[config.mk]
export PLATFORM = asap7
export DESIGN_NAME = uart_frame_ctrl
export DESIGN_NICKNAME = d
export VERILOG_FILES = /design/src/rtl/uart_frame_pkg.sv /design/src/rtl/uart_frame_ctrl_gap_timer.sv /design/src/rtl/uart_frame_ctrl.sv
export SDC_FILE = /design/constraint.sdc
export NUM_CORES = 1
export LEC_CHECK = 0
export BUFFER_PORTS_ARGS = -buffer_cell BUFx2_ASAP7_75t_R
export CAP_MARGIN = 20
export CORE_ASPECT_RATIO = 2
export CORE_UTILIZATION = 50
export CORNER = TC
export CTS_BUF_LIST = BUFx16f_ASAP7_75t_R
export CTS_CLUSTER_DIAMETER = 5
export CTS_CLUSTER_SIZE = 20
export DETAILED_ROUTE_END_ITERATION = 10
export GPL_ROUTABILITY_DRIVEN = 0
export GPL_TIMING_DRIVEN = 0
export PLACE_DENSITY = 0.72
export SLEW_MARGIN = 20
export SYNTH_ARGS = -nofsm -noshare
export SYNTH_HDL_FRONTEND = slang
export SYNTH_SLANG_ARGS = --single-unit
[constraint.sdc]
# times in ps, capacitances in fF
create_clock -name clk -period 328 [get_ports clk]
set_input_delay 32.8 -clock clk [delete_from_list [all_inputs] [get_ports clk]]
set_output_delay 32.8 -clock clk [all_outputs]
set_load 2 [all_outputs]
[src/rtl/uart_frame_pkg.sv]
// Shared definitions for the UART frame sequencer: state encoding,
// default start-of-frame marker and width helpers.
package uart_frame_pkg;

    // Frame sequencer states
    typedef enum logic [1:0] {
        IDLE    = 2'd0,
        PAYLOAD = 2'd1,
        CHECK   = 2'd2,
        HOLD    = 2'd3
    } frame_state_e;

    // Default start-of-frame marker
    localparam logic [7:0] DEFAULT_HDR_BYTE = 8'hA5;

    // Counter width able to hold 0 .. cycles-1 (never narrower than one bit)
    function automatic int timer_width(input int cycles);
        int w;
        w = $clog2(cycles);
        if (w < 1) begin
            w = 1;
        end
        return w;
    endfunction

    // Index width able to address 0 .. count-1 (never narrower than one bit)
    function automatic int index_width(input int count);
        int w;
        w = $clog2(count);
        if (w < 1) begin
            w = 1;
        end
        return w;
    endfunction

endpackage

[src/rtl/uart_frame_ctrl_gap_timer.sv]
// Inter-byte gap timer. Counts cycles while enabled, restarts on clear,
// and raises expire in the cycle the count reaches TIMEOUT_CYC-1 without
// a clear. A clear in the expiry cycle suppresses the expiry.
module frame_gap_timer
    import uart_frame_pkg::*;
#(
    parameter int TIMEOUT_CYC = 200000
) (
    input  logic clk,
    input  logic rst,
    input  logic clr,
    input  logic en,
    output logic expire
);

    localparam int               CNT_W    = timer_width(TIMEOUT_CYC);
    localparam logic [CNT_W-1:0] CNT_LAST = CNT_W'(TIMEOUT_CYC - 1);
    localparam logic [CNT_W-1:0] CNT_ONE  = CNT_W'(1);
    localparam logic [CNT_W-1:0] CNT_ZERO = CNT_W'(0);

    logic [CNT_W-1:0] cnt_r;

    assign expire = en & ~clr & (cnt_r == CNT_LAST);

    // Gap counter: restarts on a byte, when idle, or after it has expired
    always_ff @(posedge clk) begin
        if (rst) begin
            cnt_r <= CNT_ZERO;
        end else if (clr || !en || expire) begin
            cnt_r <= CNT_ZERO;
        end else begin
            cnt_r <= cnt_r + CNT_ONE;
        end
    end

endmodule

[src/rtl/uart_frame_ctrl.sv]
// Frame-level sequencer between a UART byte receiver and a wide consumer.
// Hunts for a header byte, gathers NUM_BYTES payload bytes (first byte in
// the low lane), verifies a trailing XOR checksum and then holds the word
// on a valid/ready handshake. Gap timeouts, checksum mismatches and bytes
// arriving while a word is held are reported as one-cycle error pulses.
module uart_frame_ctrl
    import uart_frame_pkg::*;
#(
    parameter logic [7:0] HDR_BYTE    = DEFAULT_HDR_BYTE,
    parameter int         NUM_BYTES   = 8,
    parameter int         TIMEOUT_CYC = 200000
) (
    input  logic                   clk,
    input  logic                   rst,
    input  logic [7:0]             rx_data,
    input  logic                   rx_done,
    output logic [8*NUM_BYTES-1:0] frame_data,
    output logic                   frame_valid,
    input  logic                   frame_ready,
    output logic                   busy,
    output logic                   err_timeout,
    output logic                   err_chksum,
    output logic                   err_overrun,
    output logic [15:0]            frame_cnt
);

    localparam int               IDX_W    = index_width(NUM_BYTES);
    localparam logic [IDX_W-1:0] IDX_LAST = IDX_W'(NUM_BYTES - 1);
    localparam logic [IDX_W-1:0] IDX_ONE  = IDX_W'(1);
    localparam logic [IDX_W-1:0] IDX_ZERO = IDX_W'(0);

    frame_state_e     state_r;
    logic             rx_done_d_r;
    logic [IDX_W-1:0] idx_r;
    logic [7:0]       chk_r;

    logic             acc_s;
    logic             hdr_s;
    logic             timer_en_s;
    logic             expire_s;

    // A byte counts once per rising edge of rx_done, however long it is held
    assign acc_s      = rx_done & ~rx_done_d_r;
    assign hdr_s      = acc_s & (rx_data == HDR_BYTE);
    assign timer_en_s = (state_r == PAYLOAD) || (state_r == CHECK);

    frame_gap_timer #(
        .TIMEOUT_CYC (TIMEOUT_CYC)
    ) u_gap_timer (
        .clk    (clk),
        .rst    (rst),
        .clr    (acc_s),
        .en     (timer_en_s),
        .expire (expire_s)
    );

    // Frame sequencer with all outputs registered
    always_ff @(posedge clk) begin
        if (rst) begin
            state_r     <= IDLE;
            rx_done_d_r <= 1'b0;
            idx_r       <= IDX_ZERO;
            chk_r       <= 8'h00;
            frame_data  <= '0;
            frame_valid <= 1'b0;
            busy        <= 1'b0;
            err_timeout <= 1'b0;
            err_chksum  <= 1'b0;
            err_overrun <= 1'b0;
            frame_cnt   <= 16'h0000;
        end else begin
            rx_done_d_r <= rx_done;
            err_timeout <= 1'b0;
            err_chksum  <= 1'b0;
            err_overrun <= 1'b0;

            case (state_r)
                IDLE: begin
                    if (hdr_s) begin
                        state_r <= PAYLOAD;
                        idx_r   <= IDX_ZERO;
                        chk_r   <= 8'h00;
                        busy    <= 1'b1;
                    end else begin
                        busy    <= 1'b0;
                    end
                end

                PAYLOAD: begin
                    // A header value here is ordinary payload data
                    if (acc_s) begin
                        frame_data[{idx_r, 3'b000} +: 8] <= rx_data;
                        chk_r <= chk_r ^ rx_data;
                        if (idx_r == IDX_LAST) begin
                            state_r <= CHECK;
                        end else begin
                            idx_r   <= idx_r + IDX_ONE;
                        end
                    end else if (expire_s) begin
                        err_timeout <= 1'b1;
                        state_r     <= IDLE;
                        busy        <= 1'b0;
                    end else begin
                        state_r     <= PAYLOAD;
                    end
                end

                CHECK: begin
                    if (acc_s) begin
                        if (rx_data == chk_r) begin
                            state_r     <= HOLD;
                            frame_valid <= 1'b1;
                        end else begin
                            err_chksum  <= 1'b1;
                            state_r     <= IDLE;
                            busy        <= 1'b0;
                        end
                    end else if (expire_s) begin
                        err_timeout <= 1'b1;
                        state_r     <= IDLE;
                        busy        <= 1'b0;
                    end else begin
                        state_r     <= CHECK;
                    end
                end

                HOLD: begin
                    // On a completing handshake the byte is treated as an IDLE input
                    if (frame_ready) begin
                        frame_valid <= 1'b0;
                        frame_cnt   <= frame_cnt + 16'd1;
                        if (hdr_s) begin
                            state_r <= PAYLOAD;
                            idx_r   <= IDX_ZERO;
                            chk_r   <= 8'h00;
                            busy    <= 1'b1;
                        end else begin
                            state_r <= IDLE;
                            busy    <= 1'b0;
                        end
                    end else if (acc_s) begin
                        err_overrun <= 1'b1;
                    end else begin
                        state_r     <= HOLD;
                    end
                end

                default: begin
                    state_r     <= IDLE;
                    frame_valid <= 1'b0;
                    busy        <= 1'b0;
                end
            endcase
        end
    end

endmodule

==> results.sh, run 1 <==
export IMPL_status="finished clean"
export IMPL_dp_slack_ps=-0.324
export IMPL_fin_skew_ps=5.80
export IMPL_maxCapViolations=0
export IMPL_insertedDiodeCount=0
export IMPL_drt_iter0_drc=115
export IMPL_crit_path_top_delay_cell="DFFHQNx1"
export IMPL_viasPerCell=6.35
export IMPL_clk_pin_slew_ps=11
export IMPL_total_power_mw=1.09
export IMPL_tns_ps=0
export IMPL_postLayoutCoreUtil_pct=63.1
export IMPL_cts_sinks=117
export IMPL_drc=0
export IMPL_start_util_pct=51.1
export IMPL_avgSynthCellArea_um2=0.130
export IMPL_cts_tree="built"
export IMPL_place_area_um2=87.5
export IMPL_cpLargestDelayFamily="simple AND/OR/NAND/NOR gates"
export IMPL_dp_hpwl_mm=1.17
export IMPL_max_freq_ghz=3.11
export IMPL_fin_cells=853
export IMPL_rows=64
export IMPL_cts_root_buf="BUFx16f"
export IMPL_period_share_pct=98.0
export IMPL_grt_pass1_vias=5328
export IMPL_p_comb_share_pct=4.5
export IMPL_r2r_setup_slack_ps=7
export IMPL_end_kind="register"
export IMPL_slew_headroom_pct=77.3
export IMPL_hold_path_class="input port to register"
export IMPL_power_internal_mw=0.856
export IMPL_synthDistinctLibCells=27
export IMPL_cts_inserted_buffers=17
export IMPL_switchingPower_mw=0.234
export IMPL_chipHeight_um=19.5
export IMPL_synthCells=592
export IMPL_seqPwrFrac_pct=39.9
export IMPL_fillers=837
export IMPL_fp_coreArea_um2=150
export IMPL_antenna_left=0
export IMPL_place_inst=816
export IMPL_final_setup_viol_count=0
export IMPL_grt_busiest_layer="M3"
export IMPL_drt_wl_total_mm=1.57
export IMPL_io_buffers=96
export IMPL_grt_setup_unrepaired="no"
export IMPL_critical_path_required_ps=373
export IMPL_grt_pass1_wl_mm=2.49
export IMPL_die_area_um2=210
export IMPL_timing_hold_ws_ps=4.92
export IMPL_grt_util_m2_pct=17.5
export IMPL_final_hold_viol_count=0
export IMPL_m3_usage_pct=21.2
export IMPL_firstDrtPassIters=3
export IMPL_drive_above_1_share_pct=41.8
export IMPL_path_cells="OR5x1 -> BUFx3 -> OR4x2 -> OR5x1 -> XOR2x2 -> AND2x4"
export IMPL_cts_repair_resize_count=0
export IMPL_syn_nets=604
export IMPL_power_leakage_nw=97.7
export IMPL_p_clk_share_pct=55.6
export IMPL_htree_levels=4
export IMPL_period_needed_ps=321
export IMPL_vdd_drop_max_mv=5.46
export IMPL_crit_arrival_ps=366
export IMPL_slowest_delay_ps=61
export IMPL_p_per_area_nw_per_um2=11500
export IMPL_critical_path_class="register to register"
export IMPL_clk_latency_ps=59
export IMPL_finalWorstSetupSlack_ps=6.68
export IMPL_yosys_warnings=1
export IMPL_grt_ovfl_total=0
export IMPL_cp_common_cell="OR5x1"
export IMPL_syn_area_um2=76.7
export IMPL_synth_seq_cells=117
export IMPL_wl_per_cell_um=1.84
export IMPL_via_count=5419
export IMPL_use_m4_pct=2.90
export IMPL_ys_seq_area_share_pct=44.5
export IMPL_dieWidth_um=10.8
export IMPL_clockBufferDepth=2
export IMPL_syn_to_final_growth_pct=23.5
export IMPL_sw_frac_of_total_pct=21.4
export IMPL_design_area_um2=94.7
export IMPL_worstPathMaxFanout=7
export IMPL_io_pins=97
export IMPL_worst_pin_slew_ps=72.5
export IMPL_grt_max_degree=17
export IMPL_track_usage_pct=9.39
export IMPL_fin_nets=724
export IMPL_slew_viol_final=0
export IMPL_start_kind="register"
export IMPL_path_buf_inv=1
==> state kept, by name, summed over array words and instances (netlist names), 2 cells and up <==
name and count:
chk_r 8, frame_cnt 16, frame_data 64, idx_r 3, state_r 2, u_gap_timer.cnt_r 18
==> cell families after synthesis <==
kind of cell	synth area share (%)
xor gates and xnor gates	3.14
buffers and inverters	10.2
AOI/OAI and AO/OA	19.1
and+or+nand+nor	23.1
DFF	44.5
==> tightest hold or removal path: cells and delay by family <==
kind / cells / cell delay (ps)
buffers and inverters: 2 / 26
AND/OR/NAND/NOR: 1 / 17
==> placed cells by master, fill, tap and decap left out, types with 12 or more instances in the layout <==
cell type,count
AND2x2,16
AND3x1,26
AO21x1,12
BUFx16f,19
BUFx2,125
BUFx3,18
DFFHQNx1,117
INVx1,104
NAND2x1,85
OA211x2,71
OA21x2,15
OR3x1,19
==> worst paths after layout <==
kind | cells after the start | from | end
max reg2reg | 6 | u_gap_timer.cnt_r[1]$_SDFF_PP0_ | u_gap_timer.cnt_r[17]$_SDFF_PP0_
min | 3 | rst | err_overrun$_SDFF_PP0_
min reg2reg | 1 | frame_cnt[12]$_SDFFE_PP0P_ | frame_cnt[12]$_SDFFE_PP0P_
max | 6 | u_gap_timer.cnt_r[1]$_SDFF_PP0_ | u_gap_timer.cnt_r[17]$_SDFF_PP0_
==> synth_stat cells <==
| cell type | number | share of area [%] |
|---|---|---|
| XOR2x2 | 4 | 0.84 |
| AOI21x1 | 2 | 0.30 |
| NOR2x1 | 7 | 0.80 |
| NAND2x1 | 85 | 9.7 |
| OA211x2 | 71 | 11 |
| OR2x2 | 11 | 1.3 |
| OR4x2 | 1 | 0.15 |
| OR4x1 | 11 | 1.5 |
| OA21x2 | 15 | 2.0 |
| AOI221x1 | 8 | 2.1 |
| BUFx3 | 14 | 1.6 |
| DFFHQNx1 | 117 | 44 |
| NAND3x1 | 4 | 0.84 |
| XNOR2x2 | 11 | 2.3 |
| OR3x1 | 19 | 2.2 |
| AND2x4 | 1 | 0.19 |
| AO21x1 | 12 | 1.4 |
| BUFx2 | 28 | 2.7 |
| AND3x1 | 26 | 3.0 |
| AO221x1 | 3 | 0.57 |
| BUFx6f | 1 | 0.19 |
| AOI211x1 | 1 | 0.23 |
| INVx1 | 101 | 5.8 |
| OAI21x1 | 11 | 1.7 |
| OR5x1 | 10 | 1.5 |
| AND4x1 | 2 | 0.27 |
| AND2x2 | 16 | 1.8 |
==> what timing repair did <==
item                                    in CTS  in global routing
hold endpoints to repair                     1                  0
pin swaps                                    0                  1
endpoints found under the setup margin       1                  1
hold buffers                                 1                  0
setup buffers                                1                  3
==> power groups by stage <==
stage	clock, mW	sequential [mW]	combinational (mW)
4_1_cts	0.610	0.435	0.0489
3_5_place_dp	0	0.445	0.0481
2_1_floorplan	0	0.444	0.0364
3_3_place_gp	0	0.445	0.0477
6_report	0.606	0.435	0.0488
5_1_grt	0.622	0.434	0.0513
==> area by class of cell <==
| class | count | area (µm²) | share of cell area, % |
|---|---|---|---|
| plain buffers | 43 | 3.41 | 3.60 |
| multi-input cells | 331 | 34.8 | 36.7 |
| clock buffers | 19 | 6.09 | 6.43 |
| well taps | 128 | 3.73 | 3.94 |
| flip-flops and latches | 117 | 34.1 | 36.0 |
| clock inverters | 13 | 0.758 | 0.800 |
| repair buffers | 101 | 7.42 | 7.83 |
| inverters | 101 | 4.42 | 4.66 |
==> per-layer routing <==
metal  vias up  wire, µm
M1        2207         -
M2        2888       518
M3         256       877
M4          68       118
M5           0        56
M6           0         0
M7           -         0
(Power assumes the default switching activity.)
==> run 2: changes to the inputs <==
CORE_UTILIZATION = 27   (was 50)
PLACE_DENSITY = 0.45   (was 0.72)
==> run 2 against run 1 <==
Against the previous run:
- sequential cell count did not move
- critical path type unchanged
- sequential share of layout area is 0.58 points lower
- highest routed layer unchanged
- die area grew 71%
==> results.sh, run 2 (same netlist as run 1, synthesis figures left out) <==
export IMPL_status="finished clean"
export IMPL_start_util_pct=27.5
export IMPL_path_cells="OR5x1 -> BUFx3 -> OR4x2 -> OR5x1 -> XOR2x2 -> AND2x4"
export IMPL_clk_pin_slew_ps=11
export IMPL_die_area_um2=360
export IMPL_maxCapViolations=0
export IMPL_layout_cells_most_common="BUFx2"
export IMPL_syn_to_final_growth_pct=25.5
export IMPL_power_leakage_nw=98.0
export IMPL_cp_common_cell="OR5x1"
export IMPL_cts_root_buf="BUFx16f"
export IMPL_final_hold_viol_count=0
export IMPL_wl_m4_um=127
export IMPL_viasPerCell=6.11
export IMPL_slew_viol_final=0
export IMPL_worstPathMaxFanout=7
export IMPL_drive_above_1_share_pct=41.7
export IMPL_insertedDiodeCount=0
export IMPL_grt_max_degree=17
export IMPL_crit_arrival_ps=365
export IMPL_period_share_pct=97.7
export IMPL_crit_path_top_delay_cell="OR4x2"
export IMPL_vdd_drop_max_mv=3.50
export IMPL_cts_inserted_buffers=17
export IMPL_clockBufferDepth=2
export IMPL_worst_pin_slew_ps=74.8
export IMPL_grt_pass1_vias=5249
export IMPL_final_cell_mix="BUFx2 (125), DFFHQNx1 (117), INVx1 (103), NAND2x1 (85), OA211x2 (71)"
export IMPL_max_freq_ghz=3.12
export IMPL_fin_skew_ps=6.84
export IMPL_dieWidth_um=13.9
export IMPL_end_kind="register"
export IMPL_hold_path_class="input port to register"
export IMPL_antenna_left=0
export IMPL_critical_path_class="register to register"
export IMPL_track_usage_pct=6.37
export IMPL_fin_nets=722
export IMPL_htree_levels=4
export IMPL_slowest_delay_ps=60
export IMPL_fp_coreArea_um2=279
export IMPL_r2r_setup_slack_ps=7
export IMPL_firstDrtPassIters=4
export IMPL_multi_input_area_um2=34.8
export IMPL_wl_per_cell_um=2.04
export IMPL_chipHeight_um=25.8
export IMPL_seq_area_um2=34.1
export IMPL_clk_latency_ps=61
export IMPL_cts_tree="built"
export IMPL_grt_pass1_wl_mm=2.80
export IMPL_period_needed_ps=321
export IMPL_grt_ovfl_total=0
export IMPL_tns_ps=0
export IMPL_postLayoutCoreUtil_pct=34.5
export IMPL_io_pins=97
export IMPL_regMostFlops="frame_data"
export IMPL_dr_wl_m3_um=981
export IMPL_dp_hpwl_mm=1.38
export IMPL_cts_sinks=117
export IMPL_io_buffers=96
export IMPL_fillers=1369
export IMPL_reg_largest_list="frame_data: 64 flops, u_gap_timer.cnt_r: 18 flops, frame_cnt: 16 flops"
export IMPL_drt_wl_total_mm=1.83
export IMPL_via_count=5476
export IMPL_p_per_area_nw_per_um2=11700
export IMPL_grt_setup_unrepaired="no"
export IMPL_drc=0
export IMPL_wl_m2_um=655
export IMPL_final_setup_viol_count=0
export IMPL_critical_path_required_ps=373
export IMPL_drt_iter0_drc=140
export IMPL_slew_headroom_pct=76.6
export IMPL_largest_reg_flops=64
export IMPL_rows=87
export IMPL_start_kind="register"
run 2: cell count changes in the layout (fill, tap and decap cells not counted), sizes merged:
cell,change
BUF,-1
INV,-2
run 2: layer usage:
metal | global-route usage, % | share of wire, % | up-vias
M1 | - | - | 2202
M2 | 11.9 | 36 | 2981
M3 | 14.0 | 54 | 242
M4 | 2.33 | 6.9 | 51
M5 | 2.56 | 3.5 | 0
M6 | 0 | 0 | 0
M7 | 0 | 0 | -
run 2: critical path: cells and delay by family (launching register included):
kind                      cells  cell delay (ps)
buffers and inverters         1               26
and+or+nand+nor               4              184
xor gates and xnor gates      1               38
DFF                           1               54
run 2: final timing paths:
| kind | start | endpoint | depth (start not counted) |
|---|---|---|---|
| max | u_gap_timer.cnt_r[1]$_SDFF_PP0_ | u_gap_timer.cnt_r[17]$_SDFF_PP0_ | 6 |
| max reg2reg | u_gap_timer.cnt_r[1]$_SDFF_PP0_ | u_gap_timer.cnt_r[17]$_SDFF_PP0_ | 6 |
| min reg2reg | frame_cnt[12]$_SDFFE_PP0P_ | frame_cnt[12]$_SDFFE_PP0P_ | 1 |
| min | frame_ready | err_overrun$_SDFF_PP0_ | 3 |
run 2: layout make-up:
class | count | area share (%)
Buffer | 43 | 3.54
Clock buffer | 20 | 6.66
Clock inverter | 11 | 0.863
Inverter | 101 | 4.59
Multi-Input combinational cell | 331 | 36.1
Sequential cell | 117 | 35.4
Tap cell | 174 | 5.27
Timing Repair Buffer | 99 | 7.53
run 2: what timing repair did:
item,in CTS,in global routing
endpoints found under the setup margin,1,0
hold buffers,1,0
resized for setup,0,0
hold endpoints to repair,1,0
setup buffers,2,0
run 2: where the power goes:
group / leakage, nW / switching [mW] / internal [mW]
Clock: 11.1 / 0.219 / 0.428
Combinational: 61.3 / 0.0294 / 0.0203
Sequential: 25.6 / 0.00234 / 0.432
run 2: through the flow:
step	power, mW	cells	cell area (µm²)	hold WS, ps	worst slack [ps]
2_1_floorplan	0.481	592	76.7	39.8	12.1
3_3_place_gp	0.494	862	88.8	57.3	0.0317
3_5_place_dp	0.494	862	88.8	57.7	0.469
4_1_cts	1.14	896	96.3	5.40	7.41
5_1_grt	1.16	896	96.3	8.73	0.121
6_report	1.13	896	96.3	9.33	7.45
==> run 3: changes to the inputs <==
CORE_MARGIN = 0.5   (was not set)
==> run 3 against run 2 <==
Against the previous run:
- largest power group unchanged
- largest cell class unchanged
- final area decreased by 0.88%
- clock skew increased by 0.25 ps
- fmax increased by 1.1%
- combinational power about the same
- non-clock buffer count unchanged
- sequential power about the same
- worst hold slack improved by 4.3 ps
- sequential cell count unchanged
- final cell count increased by 0.33%
- critical endpoint unchanged
- register-to-register slack improved by 3 ps
==> results.sh, run 3 (same netlist as run 1, synthesis figures left out) <==
export IMPL_fin_cells=899
export IMPL_htree_levels=4
export IMPL_slew_viol_final=0
export IMPL_start_kind="register"
export IMPL_hp_start="rx_done"
export IMPL_via_count=5353
export IMPL_drt_wl_total_mm=1.70
export IMPL_max_freq_ghz=3.15
export IMPL_wl_m4_um=121
export IMPL_io_buffers=96
export IMPL_period_share_pct=96.7
export IMPL_status="finished clean"
export IMPL_clk_latency_ps=60
export IMPL_antenna_left=0
export IMPL_power_leakage_nw=96.2
export IMPL_drc=0
export IMPL_grt_pass1_wl_mm=2.64
export IMPL_largest_reg_flops=64
export IMPL_finalWorstSetupSlack_ps=10.9
export IMPL_dp_slack_ps=0.189
export IMPL_final_cell_mix="BUFx2 (127), DFFHQNx1 (117), INVx1 (102), NAND2x1 (85), OA211x2 (71)"
export IMPL_firstDrtPassIters=4
export IMPL_hold_end="rx_done_d_r$_SDFF_PP0_"
export IMPL_chipHeight_um=24.8
export IMPL_insertedDiodeCount=0
export IMPL_rr_endpoint="u_gap_timer.cnt_r[17]$_SDFF_PP0_"
export IMPL_drive_above_1_share_pct=41.9
export IMPL_postLayoutCoreUtil_pct=34.0
export IMPL_die_area_um2=321
export IMPL_syn_to_final_growth_pct=24.4
export IMPL_cts_sinks=117
export IMPL_end_kind="register"
export IMPL_cts_repair_resize_count=0
export IMPL_r2r_start="u_gap_timer.cnt_r[2]$_SDFF_PP0_"
export IMPL_dp_hpwl_mm=1.21
export IMPL_critical_path_class="register to register"
export IMPL_track_usage_pct=6.71
export IMPL_crit_arrival_ps=363
export IMPL_wl_m2_um=736
export IMPL_grt_setup_unrepaired="no"
export IMPL_start_util_pct=27.3
export IMPL_clk_pin_slew_ps=11
export IMPL_reg_largest_list="frame_data: 64 flops, u_gap_timer.cnt_r: 18 flops, frame_cnt: 16 flops"
export IMPL_cts_tree="built"
export IMPL_io_pins=97
export IMPL_final_setup_viol_count=0
export IMPL_drt_iter0_drc=122
export IMPL_grt_max_degree=17
export IMPL_fp_coreArea_um2=281
export IMPL_worstPathMaxFanout=7
export IMPL_critical_path_required_ps=373
export IMPL_r2r_cells=6
export IMPL_rows=88
export IMPL_r2r_setup_slack_ps=11
export IMPL_hold_depth=3
export IMPL_p_per_area_nw_per_um2=11000
export IMPL_slew_headroom_pct=76.9
export IMPL_final_hold_viol_count=0
export IMPL_tns_ps=0
export IMPL_layout_cells_most_common="BUFx2"
export IMPL_fin_nets=722
export IMPL_period_needed_ps=317
export IMPL_grt_pass1_vias=4957
export IMPL_worst_pin_slew_ps=74.1
export IMPL_fin_skew_ps=7.09
export IMPL_vdd_drop_max_mv=4.08
export IMPL_fillers=1426
export IMPL_maxCapViolations=0
export IMPL_total_power_mw=1.05
export IMPL_grt_ovfl_total=0
export IMPL_hold_path_class="input port to register"
export IMPL_place_inst=864
export IMPL_dieWidth_um=12.9
export IMPL_dr_wl_m3_um=810
export IMPL_cts_inserted_buffers=17
export IMPL_viasPerCell=5.95
export IMPL_wl_per_cell_um=1.89
export IMPL_regMostFlops="frame_data"
export IMPL_clockBufferDepth=2
export IMPL_cts_root_buf="BUFx16f"
-- run 3: cell count changes in the layout (fill, tap and decap cells not counted) --
cell	before	now
INVx3	5	4
BUFx2	125	127
BUFx3	16	14
INVx1	103	102
INVx6	1	0
INVx2	1	10
INVx5	2	0
BUFx16f	20	17
-- run 3: per-layer routing --
| metal | share of wire [%] | vias to the layer above | global-route usage [%] |
|---|---|---|---|
| M5 | 1.7 | 0 | 1.77 |
| M4 | 7.1 | 38 | 2.49 |
| M1 | - | 2203 | - |
| M6 | 0 | 0 | 0 |
| M2 | 43 | 2905 | 15.6 |
| M3 | 48 | 207 | 13.0 |
| M7 | 0 | - | 0 |
-- run 3: metrics by stage --
stage          hold WS [ps]  area, µm²
6_report               13.6       95.4
5_1_grt                11.1       95.4
2_1_floorplan          39.8       76.7
3_5_place_dp           57.1       88.9
4_1_cts                6.91       95.6
3_3_place_gp           56.8       88.9
-- run 3: worst max path at each step --
stage / from / end / slack, ps / cells after the start
5_1_grt: state_r[1]$_SDFFE_PP0P_ / frame_data[27]$_SDFFE_PP0P_ / 0.3 / 9
3_5_place_dp: u_gap_timer.cnt_r[0]$_SDFF_PP0_ / u_gap_timer.cnt_r[17]$_SDFF_PP0_ / 0.2 / 6
2_1_floorplan: u_gap_timer.cnt_r[0]$_SDFF_PP0_ / u_gap_timer.cnt_r[17]$_SDFF_PP0_ / 12 / 6
4_1_cts: state_r[1]$_SDFFE_PP0P_ / frame_data[39]$_SDFFE_PP0P_ / 10 / 9
3_3_place_gp: u_gap_timer.cnt_r[0]$_SDFF_PP0_ / u_gap_timer.cnt_r[17]$_SDFF_PP0_ / 0.7 / 6
6_report: u_gap_timer.cnt_r[2]$_SDFF_PP0_ / u_gap_timer.cnt_r[17]$_SDFF_PP0_ / 11 / 6
-- run 3: power breakdown --
part           switching [mW]  internal [mW]  leakage, nW
clock                   0.205          0.364         9.54
sequential            0.00228          0.432         25.6
combinational          0.0293         0.0205         61.1
-- run 3: repair_timing --
| item | in CTS | in global routing |
|---|---|---|
| hold buffers | 3 | 0 |
| gates cloned | 0 | 0 |
| setup endpoints to repair | 1 | 2 |
| hold endpoints to repair | 3 | 0 |
| setup buffers | 2 | 0 |
-- run 3: final cells by class --
| cell class | count | area [µm²] | share of cell area [%] |
|---|---|---|---|
| Multi-Input combinational cell | 331 | 34.8 | 36.4 |
| Timing Repair Buffer | 101 | 7.39 | 7.75 |
| Inverter | 101 | 4.42 | 4.63 |
| Tap cell | 176 | 5.13 | 5.38 |
| Sequential cell | 117 | 34.1 | 35.7 |
| Buffer | 41 | 3.24 | 3.39 |
| Clock buffer | 17 | 5.45 | 5.71 |
| Clock inverter | 15 | 0.919 | 0.962 |
-- run 3: worst max-delay path, cell delays in order (launching register included) --
cell	delay [ps]
DFFHQNx1	60
OR5x1	43
BUFx3	26
OR4x2	59
OR5x1	56
XOR2x2	38
AND2x4	18
